===== config.mk =====
export PLATFORM = asap7
export DESIGN_NAME = reorder_buffer_flat
export DESIGN_NICKNAME = d
export VERILOG_FILES = /design/src/rtl/reorder_buffer_pkg.sv /design/src/rtl/reorder_buffer_if.sv /design/src/rtl/reorder_buffer.sv /design/src/flat_wrapper.sv
export SDC_FILE = /design/constraint.sdc
export NUM_CORES = 2
export LEC_CHECK = 0
export BUFFER_PORTS_ARGS = -buffer_cell BUFx4_ASAP7_75t_R
export CORE_ASPECT_RATIO = 0.75
export CORE_MARGIN = 1
export CORE_UTILIZATION = 49
export CORNER = BC
export CTS_BUF_LIST = BUFx8_ASAP7_75t_R
export CTS_CLUSTER_SIZE = 8
export DETAILED_ROUTE_END_ITERATION = 8
export PLACE_DENSITY = 0.67
export REMOVE_ABC_BUFFERS = 1
export SYNTH_ARGS = -nofsm -noshare
export SYNTH_HDL_FRONTEND = slang
export SYNTH_SLANG_ARGS = --single-unit

===== constraint.sdc =====
# times in ps, capacitances in fF
create_clock -name clk_in -period 620 [get_ports clk_in]
set_input_delay 186 -clock clk_in [delete_from_list [all_inputs] [get_ports clk_in]]
set_output_delay 186 -clock clk_in [all_outputs]
set_load 1 [all_outputs]

===== src/rtl/reorder_buffer_pkg.sv =====
// Shared parameters and entry-type encodings for the reorder buffer.
// Tag 0 is reserved to mean "no pending producer", so DEPTH is one less than the tag space.
package reorder_buffer_pkg;

    localparam int ROB_WIDTH = 4;
    localparam int DEPTH     = (1 << ROB_WIDTH) - 1;

    typedef enum logic [1:0] {
        ROB_TYPE_REG    = 2'd0,
        ROB_TYPE_STORE  = 2'd1,
        ROB_TYPE_BRANCH = 2'd2
    } rob_type_e;

endpackage


===== src/rtl/reorder_buffer_if.sv =====
// Decoder, CDB, regfile, LSB and fetch-redirect signals of the reorder buffer.
// The slave modport is the ROB's view; the master modport is the surrounding pipeline's view.
interface reorder_buffer_if;
    import reorder_buffer_pkg::*;

    logic                 from_decoder_valid;
    logic [1:0]           from_decoder_type;
    logic [4:0]           from_decoder_reg_id;
    logic [31:0]          from_decoder_recover_pc;
    logic                 to_decoder_full;
    logic [ROB_WIDTH-1:0] to_decoder_rob_id;
    logic [ROB_WIDTH-1:0] from_decoder_query_id1;
    logic [ROB_WIDTH-1:0] from_decoder_query_id2;
    logic                 to_decoder_query_ready1;
    logic                 to_decoder_query_ready2;
    logic [31:0]          to_decoder_query_data1;
    logic [31:0]          to_decoder_query_data2;
    logic                 from_cdb_valid;
    logic [ROB_WIDTH-1:0] from_cdb_rob_id;
    logic [31:0]          from_cdb_data;
    logic                 from_cdb_mispredict;
    logic                 to_regfile_write_enabled;
    logic [4:0]           to_regfile_reg_id;
    logic [31:0]          to_regfile_data;
    logic [ROB_WIDTH-1:0] to_regfile_rob_id;
    logic                 to_lsb_store_commit;
    logic [ROB_WIDTH-1:0] to_lsb_store_rob_id;
    logic                 flush_output;
    logic [31:0]          to_fetch_pc;

    modport slave (
        input  from_decoder_valid, from_decoder_type, from_decoder_reg_id, from_decoder_recover_pc,
        input  from_decoder_query_id1, from_decoder_query_id2,
        input  from_cdb_valid, from_cdb_rob_id, from_cdb_data, from_cdb_mispredict,
        output to_decoder_full, to_decoder_rob_id,
        output to_decoder_query_ready1, to_decoder_query_ready2,
        output to_decoder_query_data1, to_decoder_query_data2,
        output to_regfile_write_enabled, to_regfile_reg_id, to_regfile_data, to_regfile_rob_id,
        output to_lsb_store_commit, to_lsb_store_rob_id, flush_output, to_fetch_pc
    );

    modport master (
        output from_decoder_valid, from_decoder_type, from_decoder_reg_id, from_decoder_recover_pc,
        output from_decoder_query_id1, from_decoder_query_id2,
        output from_cdb_valid, from_cdb_rob_id, from_cdb_data, from_cdb_mispredict,
        input  to_decoder_full, to_decoder_rob_id,
        input  to_decoder_query_ready1, to_decoder_query_ready2,
        input  to_decoder_query_data1, to_decoder_query_data2,
        input  to_regfile_write_enabled, to_regfile_reg_id, to_regfile_data, to_regfile_rob_id,
        input  to_lsb_store_commit, to_lsb_store_rob_id, flush_output, to_fetch_pc
    );

endinterface


===== src/rtl/reorder_buffer.sv =====
// In-order retirement queue: allocates tags at dispatch, captures CDB results and commits
// at most one head entry per cycle as registered regfile/LSB/flush pulses.
module reorder_buffer
    import reorder_buffer_pkg::*;
(
    input  logic            clk_in,
    input  logic            rst_in,
    reorder_buffer_if.slave rob
);

    localparam int ENTRIES = 1 << ROB_WIDTH;
    typedef logic [ROB_WIDTH-1:0] tag_t;

    function automatic tag_t next_ptr(input tag_t p);
        return (p == tag_t'(DEPTH)) ? tag_t'(1) : p + tag_t'(1);
    endfunction

    tag_t               head, tail, count;
    logic [ENTRIES-1:0] busy, ready, ent_mispredict;
    logic [1:0]         ent_type  [ENTRIES];
    logic [4:0]         ent_reg   [ENTRIES];
    logic [31:0]        ent_value [ENTRIES];
    logic [31:0]        ent_pc    [ENTRIES];
    logic               full, do_commit, do_alloc, cdb_hit;

    // A slot committing this edge may be reallocated at the same edge, so full does not block that alloc.
    always_comb begin
        full      = (count == tag_t'(DEPTH));
        do_commit = !rob.flush_output && (count != '0) && ready[head];
        do_alloc  = !rob.flush_output && rob.from_decoder_valid && (!full || do_commit);
        cdb_hit   = !rob.flush_output && rob.from_cdb_valid && busy[rob.from_cdb_rob_id]
                    && !(do_commit && rob.from_cdb_rob_id == head);
    end

    assign rob.to_decoder_full   = full;
    assign rob.to_decoder_rob_id = tail;

    // Payload is only read behind busy/ready, so it needs no reset.
    always_ff @(posedge clk_in) begin
        if (do_alloc) begin
            ent_type[tail] <= rob.from_decoder_type;
            ent_reg[tail]  <= rob.from_decoder_reg_id;
            ent_pc[tail]   <= rob.from_decoder_recover_pc;
        end
        if (cdb_hit) begin
            ent_value[rob.from_cdb_rob_id]      <= rob.from_cdb_data;
            ent_mispredict[rob.from_cdb_rob_id] <= rob.from_cdb_mispredict;
        end
    end

    always_ff @(posedge clk_in or posedge rst_in) begin
        if (rst_in) begin
            head                         <= tag_t'(1);
            tail                         <= tag_t'(1);
            count                        <= '0;
            busy                         <= '0;
            ready                        <= '0;
            rob.to_regfile_write_enabled <= 1'b0;
            rob.to_regfile_reg_id        <= '0;
            rob.to_regfile_data          <= '0;
            rob.to_regfile_rob_id        <= '0;
            rob.to_lsb_store_commit      <= 1'b0;
            rob.to_lsb_store_rob_id      <= '0;
            rob.flush_output             <= 1'b0;
            rob.to_fetch_pc              <= '0;
        end else begin
            rob.to_regfile_write_enabled <= 1'b0;
            rob.to_regfile_reg_id        <= '0;
            rob.to_regfile_data          <= '0;
            rob.to_regfile_rob_id        <= '0;
            rob.to_lsb_store_commit      <= 1'b0;
            rob.to_lsb_store_rob_id      <= '0;
            rob.flush_output             <= 1'b0;
            rob.to_fetch_pc              <= '0;
            if (rob.flush_output) begin
                head  <= tag_t'(1);
                tail  <= tag_t'(1);
                count <= '0;
                busy  <= '0;
                ready <= '0;
            end else begin
                if (do_commit) begin
                    busy[head]  <= 1'b0;
                    ready[head] <= 1'b0;
                    head        <= next_ptr(head);
                    if (ent_type[head] == ROB_TYPE_REG && ent_reg[head] != 5'd0) begin
                        rob.to_regfile_write_enabled <= 1'b1;
                        rob.to_regfile_reg_id        <= ent_reg[head];
                        rob.to_regfile_data          <= ent_value[head];
                        rob.to_regfile_rob_id        <= head;
                    end
                    if (ent_type[head] == ROB_TYPE_STORE) begin
                        rob.to_lsb_store_commit <= 1'b1;
                        rob.to_lsb_store_rob_id <= head;
                    end
                    if (ent_type[head] == ROB_TYPE_BRANCH && ent_mispredict[head]) begin
                        rob.flush_output <= 1'b1;
                        rob.to_fetch_pc  <= ent_pc[head];
                    end
                end
                if (cdb_hit) begin
                    ready[rob.from_cdb_rob_id] <= 1'b1;
                end
                if (do_alloc) begin
                    busy[tail]  <= 1'b1;
                    ready[tail] <= 1'b0;
                    tail        <= next_ptr(tail);
                end
                if (do_alloc && !do_commit) begin
                    count <= count + tag_t'(1);
                end else if (!do_alloc && do_commit) begin
                    count <= count - tag_t'(1);
                end
            end
        end
    end

    // Operand lookup: committed-ready value first, then same-cycle CDB bypass.
    always_comb begin
        rob.to_decoder_query_ready1 = 1'b0;
        rob.to_decoder_query_data1  = '0;
        rob.to_decoder_query_ready2 = 1'b0;
        rob.to_decoder_query_data2  = '0;
        if (rob.from_decoder_query_id1 != '0) begin
            if (busy[rob.from_decoder_query_id1] && ready[rob.from_decoder_query_id1]) begin
                rob.to_decoder_query_ready1 = 1'b1;
                rob.to_decoder_query_data1  = ent_value[rob.from_decoder_query_id1];
            end else if (rob.from_cdb_valid && busy[rob.from_decoder_query_id1]
                         && rob.from_cdb_rob_id == rob.from_decoder_query_id1) begin
                rob.to_decoder_query_ready1 = 1'b1;
                rob.to_decoder_query_data1  = rob.from_cdb_data;
            end
        end
        if (rob.from_decoder_query_id2 != '0) begin
            if (busy[rob.from_decoder_query_id2] && ready[rob.from_decoder_query_id2]) begin
                rob.to_decoder_query_ready2 = 1'b1;
                rob.to_decoder_query_data2  = ent_value[rob.from_decoder_query_id2];
            end else if (rob.from_cdb_valid && busy[rob.from_decoder_query_id2]
                         && rob.from_cdb_rob_id == rob.from_decoder_query_id2) begin
                rob.to_decoder_query_ready2 = 1'b1;
                rob.to_decoder_query_data2  = rob.from_cdb_data;
            end
        end
    end

endmodule


===== src/flat_wrapper.sv =====
// flat-port wrapper written by rule: the top's interface ports become plain ports
module reorder_buffer_flat import reorder_buffer_pkg::*;
  (clk_in, rst_in, rob_from_decoder_valid, rob_from_decoder_type, rob_from_decoder_reg_id, rob_from_decoder_recover_pc, rob_from_decoder_query_id1, rob_from_decoder_query_id2, rob_from_cdb_valid, rob_from_cdb_rob_id, rob_from_cdb_data, rob_from_cdb_mispredict, rob_to_decoder_full, rob_to_decoder_rob_id, rob_to_decoder_query_ready1, rob_to_decoder_query_ready2, rob_to_decoder_query_data1, rob_to_decoder_query_data2, rob_to_regfile_write_enabled, rob_to_regfile_reg_id, rob_to_regfile_data, rob_to_regfile_rob_id, rob_to_lsb_store_commit, rob_to_lsb_store_rob_id, rob_flush_output, rob_to_fetch_pc);
  reorder_buffer_if rob_i ();
  input  logic clk_in;
  input  logic rst_in;
  input wire logic [$bits(rob_i.from_decoder_valid)-1:0] rob_from_decoder_valid;
  input wire logic [$bits(rob_i.from_decoder_type)-1:0] rob_from_decoder_type;
  input wire logic [$bits(rob_i.from_decoder_reg_id)-1:0] rob_from_decoder_reg_id;
  input wire logic [$bits(rob_i.from_decoder_recover_pc)-1:0] rob_from_decoder_recover_pc;
  input wire logic [$bits(rob_i.from_decoder_query_id1)-1:0] rob_from_decoder_query_id1;
  input wire logic [$bits(rob_i.from_decoder_query_id2)-1:0] rob_from_decoder_query_id2;
  input wire logic [$bits(rob_i.from_cdb_valid)-1:0] rob_from_cdb_valid;
  input wire logic [$bits(rob_i.from_cdb_rob_id)-1:0] rob_from_cdb_rob_id;
  input wire logic [$bits(rob_i.from_cdb_data)-1:0] rob_from_cdb_data;
  input wire logic [$bits(rob_i.from_cdb_mispredict)-1:0] rob_from_cdb_mispredict;
  output wire logic [$bits(rob_i.to_decoder_full)-1:0] rob_to_decoder_full;
  output wire logic [$bits(rob_i.to_decoder_rob_id)-1:0] rob_to_decoder_rob_id;
  output wire logic [$bits(rob_i.to_decoder_query_ready1)-1:0] rob_to_decoder_query_ready1;
  output wire logic [$bits(rob_i.to_decoder_query_ready2)-1:0] rob_to_decoder_query_ready2;
  output wire logic [$bits(rob_i.to_decoder_query_data1)-1:0] rob_to_decoder_query_data1;
  output wire logic [$bits(rob_i.to_decoder_query_data2)-1:0] rob_to_decoder_query_data2;
  output wire logic [$bits(rob_i.to_regfile_write_enabled)-1:0] rob_to_regfile_write_enabled;
  output wire logic [$bits(rob_i.to_regfile_reg_id)-1:0] rob_to_regfile_reg_id;
  output wire logic [$bits(rob_i.to_regfile_data)-1:0] rob_to_regfile_data;
  output wire logic [$bits(rob_i.to_regfile_rob_id)-1:0] rob_to_regfile_rob_id;
  output wire logic [$bits(rob_i.to_lsb_store_commit)-1:0] rob_to_lsb_store_commit;
  output wire logic [$bits(rob_i.to_lsb_store_rob_id)-1:0] rob_to_lsb_store_rob_id;
  output wire logic [$bits(rob_i.flush_output)-1:0] rob_flush_output;
  output wire logic [$bits(rob_i.to_fetch_pc)-1:0] rob_to_fetch_pc;
  assign rob_i.from_decoder_valid = rob_from_decoder_valid;
  assign rob_i.from_decoder_type = rob_from_decoder_type;
  assign rob_i.from_decoder_reg_id = rob_from_decoder_reg_id;
  assign rob_i.from_decoder_recover_pc = rob_from_decoder_recover_pc;
  assign rob_i.from_decoder_query_id1 = rob_from_decoder_query_id1;
  assign rob_i.from_decoder_query_id2 = rob_from_decoder_query_id2;
  assign rob_i.from_cdb_valid = rob_from_cdb_valid;
  assign rob_i.from_cdb_rob_id = rob_from_cdb_rob_id;
  assign rob_i.from_cdb_data = rob_from_cdb_data;
  assign rob_i.from_cdb_mispredict = rob_from_cdb_mispredict;
  assign rob_to_decoder_full = rob_i.to_decoder_full;
  assign rob_to_decoder_rob_id = rob_i.to_decoder_rob_id;
  assign rob_to_decoder_query_ready1 = rob_i.to_decoder_query_ready1;
  assign rob_to_decoder_query_ready2 = rob_i.to_decoder_query_ready2;
  assign rob_to_decoder_query_data1 = rob_i.to_decoder_query_data1;
  assign rob_to_decoder_query_data2 = rob_i.to_decoder_query_data2;
  assign rob_to_regfile_write_enabled = rob_i.to_regfile_write_enabled;
  assign rob_to_regfile_reg_id = rob_i.to_regfile_reg_id;
  assign rob_to_regfile_data = rob_i.to_regfile_data;
  assign rob_to_regfile_rob_id = rob_i.to_regfile_rob_id;
  assign rob_to_lsb_store_commit = rob_i.to_lsb_store_commit;
  assign rob_to_lsb_store_rob_id = rob_i.to_lsb_store_rob_id;
  assign rob_flush_output = rob_i.flush_output;
  assign rob_to_fetch_pc = rob_i.to_fetch_pc;
  reorder_buffer u_core (.clk_in(clk_in), .rst_in(rst_in), .rob(rob_i));
endmodule

### Word-level counts from Yosys, hierarchy flattened

Memories as Yosys holds them, arrays and structs flattened.
Index checks and enable logic that the tools add are counted.

| cells by class | value |
|---|---|
| $add $sub $neg | 4 |
| $lt $le $gt $ge | 8 |
| equality and inequality tests | 8 |
| muxes and demuxes | 80 |
| bitwise logic cells | 7 |
| reduce and logical (&&, ||, !) cells | 35 |

Operators by type and width:

| kind | number |
|---|---|
| two-way mux 32 bit | 12 |
| two-way mux 16 bit | 10 |
| two-way mux 4 bit | 15 |
| AND 16 bit | 3 |
| inverter 16 bit | 2 |
| OR 16 bit | 2 |
| two-way mux 1 bit | 29 |
| binary-select mux 1 bit (select 4 bit) | 7 |
| < comparator 4 x 5 -> 1 bit, second input constant | 5 |
| logical AND 1 bit | 21 |
| bitwise mux 16 bit | 1 |
| two-way mux 5 bit | 3 |
| adder 4 x 1 -> 4 bit, second input constant | 3 |
| demux 1 bit (select 4 bit) | 3 |
| == test 4 bit | 3 |
| == test 4 bit, second input constant | 3 |
| greater-or-equal comparator 4 x 1 -> 1 bit, second input constant | 3 |
| nonzero test 4 bit | 3 |
| logical NOT 1 bit | 5 |
| nonzero test 5 bit | 1 |
| nonzero test 2 bit | 2 |
| subtractor 4 x 1 -> 4 bit, second input constant | 1 |
| nonzero test 3 bit | 1 |
| == test 2 x 1 -> 1 bit, second input constant | 1 |
| 3 further kinds | 3 |

| word-level totals | value |
|---|---|
| register bits after elaboration | 140 |
| bits in writable memories | 1136 |
| input port bits | 88 |
| word-level logic and storage cells | 160 |
| memories | 4 |

Memory list:

| memory | depth | bits a word | rd ports | clocked after Yosys merged registers in | write ports | RTL line | RTL |
|---|---|---|---|---|---|---|---|
| u_core.ent_pc | 16 | 32 | 1 | 0 | 1 | reorder_buffer.sv:23 | `logic [31:0] ent_pc [ENTRIES];` |
| u_core.ent_value | 16 | 32 | 3 | 0 | 1 | reorder_buffer.sv:22 | `logic [31:0] ent_value [ENTRIES];` |
| u_core.ent_reg | 16 | 5 | 1 | 0 | 1 | reorder_buffer.sv:21 | `logic [4:0] ent_reg [ENTRIES];` |
| u_core.ent_type | 16 | 2 | 1 | 0 | 1 | reorder_buffer.sv:20 | `logic [1:0] ent_type [ENTRIES];` |

### Depth between registers and ports, before layout

| depth | value |
|---|---|
| depth after elaboration | 14 |
| mapped depth | 13 |
| gate-level depth less buffers | 11 |

### Least setup slack after synthesis

OpenSTA, ideal clock, no wires.

| path | value |
|---|---|
| path kind | input port to output port |
| start point | in rob_from_decoder_query_id1[0] |
| end point | out rob_to_decoder_query_data1[10] |
| data arrival time | 393.8 ps |
| data required time | 434.0 ps |
| slack | 40.2 ps |
| stages | 8 |
| path through | BUFx2 -> BUFx2 -> BUFx2 -> BUFx2 -> OR4x1 -> OA211x2 -> BUFx2 -> AO32x1 |

| on the way | value |
|---|---|
| word-level cells in the longest chain between the ends | 7 |
| elaborated cells between the ends (all ways) | 13 |

Ends and longest elaborated chain:

| element | RTL line | RTL |
|---|---|---|
| start: declaration | flat_wrapper.sv:11 | `input wire logic [$bits(rob_i.from_decoder_query_id1)-1:0] rob_from_decoder_query_id1;` |
| binary-select mux 1 bit (select 4 bit) | reorder_buffer.sv:125, reorder_buffer.sv:128 |  |
| two-way mux 1 bit (implied by the code) | reorder_buffer.sv:125, reorder_buffer.sv:128 |  |
| logical AND 1 bit | reorder_buffer.sv:128 | `end else if (rob.from_cdb_valid && busy[rob.from_decoder_query_id1]` |
| logical AND 1 bit | reorder_buffer.sv:129 | `&& rob.from_cdb_rob_id == rob.from_decoder_query_id1) begin` |
| two-way mux 32 bit | reorder_buffer.sv:128 |  |
| two-way mux 32 bit | reorder_buffer.sv:125 | `if (busy[rob.from_decoder_query_id1] && ready[rob.from_decoder_query_id1]) begin` |
| two-way mux 32 bit (*) | reorder_buffer.sv:124 | `if (rob.from_decoder_query_id1 != '0) begin` |
| end: declaration | flat_wrapper.sv:21 | `output wire logic [$bits(rob_i.to_decoder_query_data1)-1:0] rob_to_decoder_query_data1;` |

Mark *: on every way between the ends. The rest lies on a longest branch, timed or not. The select of a mux whose other input is x is not followed.

### Worst setup path in the final report

| path | value |
|---|---|
| start point | in rob_from_decoder_query_id2[0] |
| end point | out rob_to_decoder_query_data2[11] |

| on the way | value |
|---|---|
| word-level cells in the longest chain between the ends | 7 |
| elaborated cells between the ends (all ways) | 13 |

Ends and longest elaborated chain:

| element | RTL line | RTL |
|---|---|---|
| start: declaration | flat_wrapper.sv:12 | `input wire logic [$bits(rob_i.from_decoder_query_id2)-1:0] rob_from_decoder_query_id2;` |
| binary-select mux 1 bit (select 4 bit) | reorder_buffer.sv:135, reorder_buffer.sv:138 |  |
| two-way mux 1 bit (implied by the code) | reorder_buffer.sv:135, reorder_buffer.sv:138 |  |
| logical AND 1 bit | reorder_buffer.sv:138 | `end else if (rob.from_cdb_valid && busy[rob.from_decoder_query_id2]` |
| logical AND 1 bit | reorder_buffer.sv:139 | `&& rob.from_cdb_rob_id == rob.from_decoder_query_id2) begin` |
| two-way mux 32 bit | reorder_buffer.sv:138 |  |
| two-way mux 32 bit | reorder_buffer.sv:135 | `if (busy[rob.from_decoder_query_id2] && ready[rob.from_decoder_query_id2]) begin` |
| two-way mux 32 bit (*) | reorder_buffer.sv:134 | `if (rob.from_decoder_query_id2 != '0) begin` |
| end: declaration | flat_wrapper.sv:22 | `output wire logic [$bits(rob_i.to_decoder_query_data2)-1:0] rob_to_decoder_query_data2;` |

Marks and branches as above.

==> impl_results.md <==
- Commonest cells after routing, fill and taps aside: INVx1, AO21x1, AND3x1
- Setup Skew: roughly 10 ps
- Crit path from: rob_from_decoder_query_id2[0]
- CTS Hold Bufs: 0
- Gate power share: 47.9%
- Seq pwr share: around 37%
- CP Cell Sequence: BUFx12f > INVx3 > BUFx6f > OA211x2 > AO21x1 > OA21x2 > AO21x1 > AO32x1 > BUFx4f
- Setup ws final: -9.44 ps
- Vias: 90,500
- Worst Hold Depth: 2
- Clk pwr share: 14.9%
- Peak VDD IR: 7.65 mV
- CP max stage cell: OA211x2
- Worst relative slew slack: -7.33%
- R2R depth: 7
- Asr flop ratio synth: 9.72%
- Power density over the cells: ~16,000 nW/um2
- CTS sink count: 1,276
- CTS Buffer Depth: 4
- Worst hold path class: flip-flop to flip-flop
- Total GRT Usage: 16.1%
- Die height: 42.6 um
- First-pass GRT wire length: between 40,000 and 50,000 um
- Final core occ: 50.6%
- Final period util: 102%
- Synth Instances: 9,416
- Final setup vio count: 17
- Worst path depth: 9
- Detailed placement HPWL: around 19,000 um
- Share of cells above drive strength 1: between 20% and 30%
- H-tree levels: 4
- Post-Route WL: 33,800 um
- Vias per cell: 9.29
- Mapped Area: ~1100 um2
- Internal power: 11,000 uW
- Yosys cell types: 45
- Worst r2r src: u_core.head[1]
- Residual DRC count: 0
- Critical path class: input port to output port
- Crit path to: rob_to_decoder_query_data2[11]
- Avg Inst Size Synth: 0.114 um2
- CTS clk-pin slew, worst paths: approximately 10 ps
- WL/cell: 3.47 um
- Hold Fails Final Rpt: 0
- Crit path max fanout: 34
- Drt initial violations: 2,706
- GRT overflow: 0
- Reg-to-Reg End: u_core.rob.to_fetch_pc[3]
- Fill count: 11,300
- Final #Nets: between 9,000 and 10,000
- Fmax: 1.59 GHz
- Vias in the first global route: around 76,000
- YS warnings: 1
- GP Congestion: 0.599
- Root Buffer Master: BUFx8
- Largest net degree at the start of global routing: 140
- Starting density of the core: 49.2%
- TritonCTS clock tree: done
- Synth Flop Type: DFFHQNx1
- Period minus WS final: 629 ps
- Drt first pass iters: 5
- Fin. max-slew vios: between 80 and 90
- WP data required: 434 ps
- Most common cell after layout, fill and taps aside: INVx1
- CP top delay family: compound AO/OA/AOI/OAI gates
- Synth Register Bits: 1,276
- Max cap viols: 0
- LEAKAGE: 0.705 uW
- Violated checks: slew limit, setup timing
- Top Ports: approximately 240
- RSZ-0062 raised after global routing: yes
- Least-Margin Pin Slew: 343 ps
- Row cnt: 150
- WP data arrival: 443 ps
- Buf/Inv on CP: 4
- N_diodes: 0
- Crit end category: output port
- Die area: 2390 um2
- R2R setup slack: 107 ps
- Seq/Total Area, Yosys: 35.6%
- P&R area growth vs syn: 2.98%
- Port Buffer Count: 238
- Switching share of power: a little under two fifths
- Crit path top cell by count: AO21x1
- Switching power: between 6000 and 7000 uW
- Die width: ~56 um
- Status: finished with violations
- Cts bufs inserted: 185
- Skew-Pair Late Insertion Delay: 99 ps
- Worst path max stage delay: 57 ps
- Core region area: 2190 um2
- Hold WS: roughly 45 ps
- Startpoint types: input port
- Post-DRT Antenna Nets: 0
## per-layer routing
| layer | track usage, % | routed length, um | vias to the layer above |
|---|---|---|---|
| M1 | - | - | 31500 |
| M2 | 39.1 | 11600 | 49000 |
| M4 | 5.52 | 5850 | 852 |
| M5 | 2.96 | 934 | 31 |
| M6 | 0 | 31 | 0 |
| M7 | 0 | 0 | - |
| M3 | 31.2 | 15400 | 9050 |
## Yosys cell counts, types with 6 or more instances
cell type	instances	area share (%)
BUFx12f	18	0.44
DFFHQNx1	1152	31
BUFx4f	6	0.065
AO221x1	9	0.12
BUFx2	892	6.0
AO21x1	1299	11
AO21x2	110	1.0
NAND2x2	13	0.18
OA21x2	184	1.7
OA211x2	1042	11
AND2x2	46	0.37
AOI21x1	24	0.26
XNOR2x2	9	0.13
AND4x1	75	0.71
INVx1	1275	5.2
AO22x1	15	0.18
DFFASRHQNx1	124	4.4
OR3x1	477	3.9
AND3x1	1292	11
BUFx3	52	0.42
AO32x1	55	0.60
NAND2x1	1072	8.7
OAI21x1	6	0.065
BUFx6f	19	0.26
AOI221x1	15	0.28
OR4x1	13	0.12
NOR2x1	85	0.69
## worst register-to-register path: cells and delay by family, from the launching register on
kind | cells | stage delay [ps]
AOI/OAI and AO/OA | 2 | 43
buffers and inverters | 2 | 169
DFF | 1 | 108
and+or+nand+nor | 3 | 180
## kinds of logic (layout without fill, tap and decap cells)
kind of cell | after synthesis | in the layout | synth area share (%)
and+or+nand+nor | 3085 | 3085 | 25.3
other | 1 | 124 | 0.00406
AOI/OAI and AO/OA | 2778 | 2778 | 26.5
xor gates and xnor gates | 11 | 11 | 0.167
DFF | 1276 | 1276 | 35.6
adders and majority gates | 1 | 1 | 0.0190
buffers and inverters | 2264 | 2015 | 12.4
## power by group through the flow
stage               combinational [uW]  clock [uW]  sequential [uW]
detailed placement                8010           0             6530
finish                            8290        2580             6440
CTS                               8050        2560             6440
global route                      8530        2680             6510
global placement                  7950           0             6520
floorplan                         7230           0             6510
## layout make-up
cell class | instances | area (um2) | share of cell area (%)
clock inverter | 59 | 2.68 | 0.242
inverter | 1277 | 56.1 | 5.06
sequential | 1276 | 383 | 34.6
tie | 124 | 5.42 | 0.489
timing repair buffer | 490 | 53.6 | 4.84
multi-input combinational | 5875 | 561 | 50.6
tap | 452 | 13.2 | 1.19
clock buffer | 189 | 33.1 | 2.98
## worst min-delay path by stage
stage,startpoint,end,slack [ps]
finish,u_core.ent_pc[6][14],u_core.ent_pc[6][14],45
global route,u_core.ent_pc[15][26],u_core.ent_pc[15][26],46
CTS,u_core.ent_pc[7][23],u_core.ent_pc[7][23],45
detailed placement,u_core.ent_pc[14][28],u_core.ent_pc[14][28],44
global placement,u_core.ent_pc[7][0],u_core.ent_pc[7][0],44
floorplan,u_core.ent_mispredict[10],u_core.ent_mispredict[10],43
## through the flow
step	TNS [ps]	setup slack [ps]	area [um2]	cells	power, uW
2_1_floorplan	-3589340	-3086	1000	8552	13700
3_3_place_gp	-179	-12.4	1070	9474	14500
3_5_place_dp	-542	-27.4	1070	9474	14500
4_1_cts	-15.9	-1.88	1110	9732	17100
5_1_grt	-65.3	-6.72	1110	9742	17700
6_report	-60.3	-9.44	1110	9742	17300
## repair_timing
action | in CTS | in global routing
resized for setup | 14 | 54
pin swaps | 17 | 19
setup buffers | 8 | 6
setup endpoints to repair | 28 | 64
cloned | 2 | 4
Power figures use the tool's default switching activity.
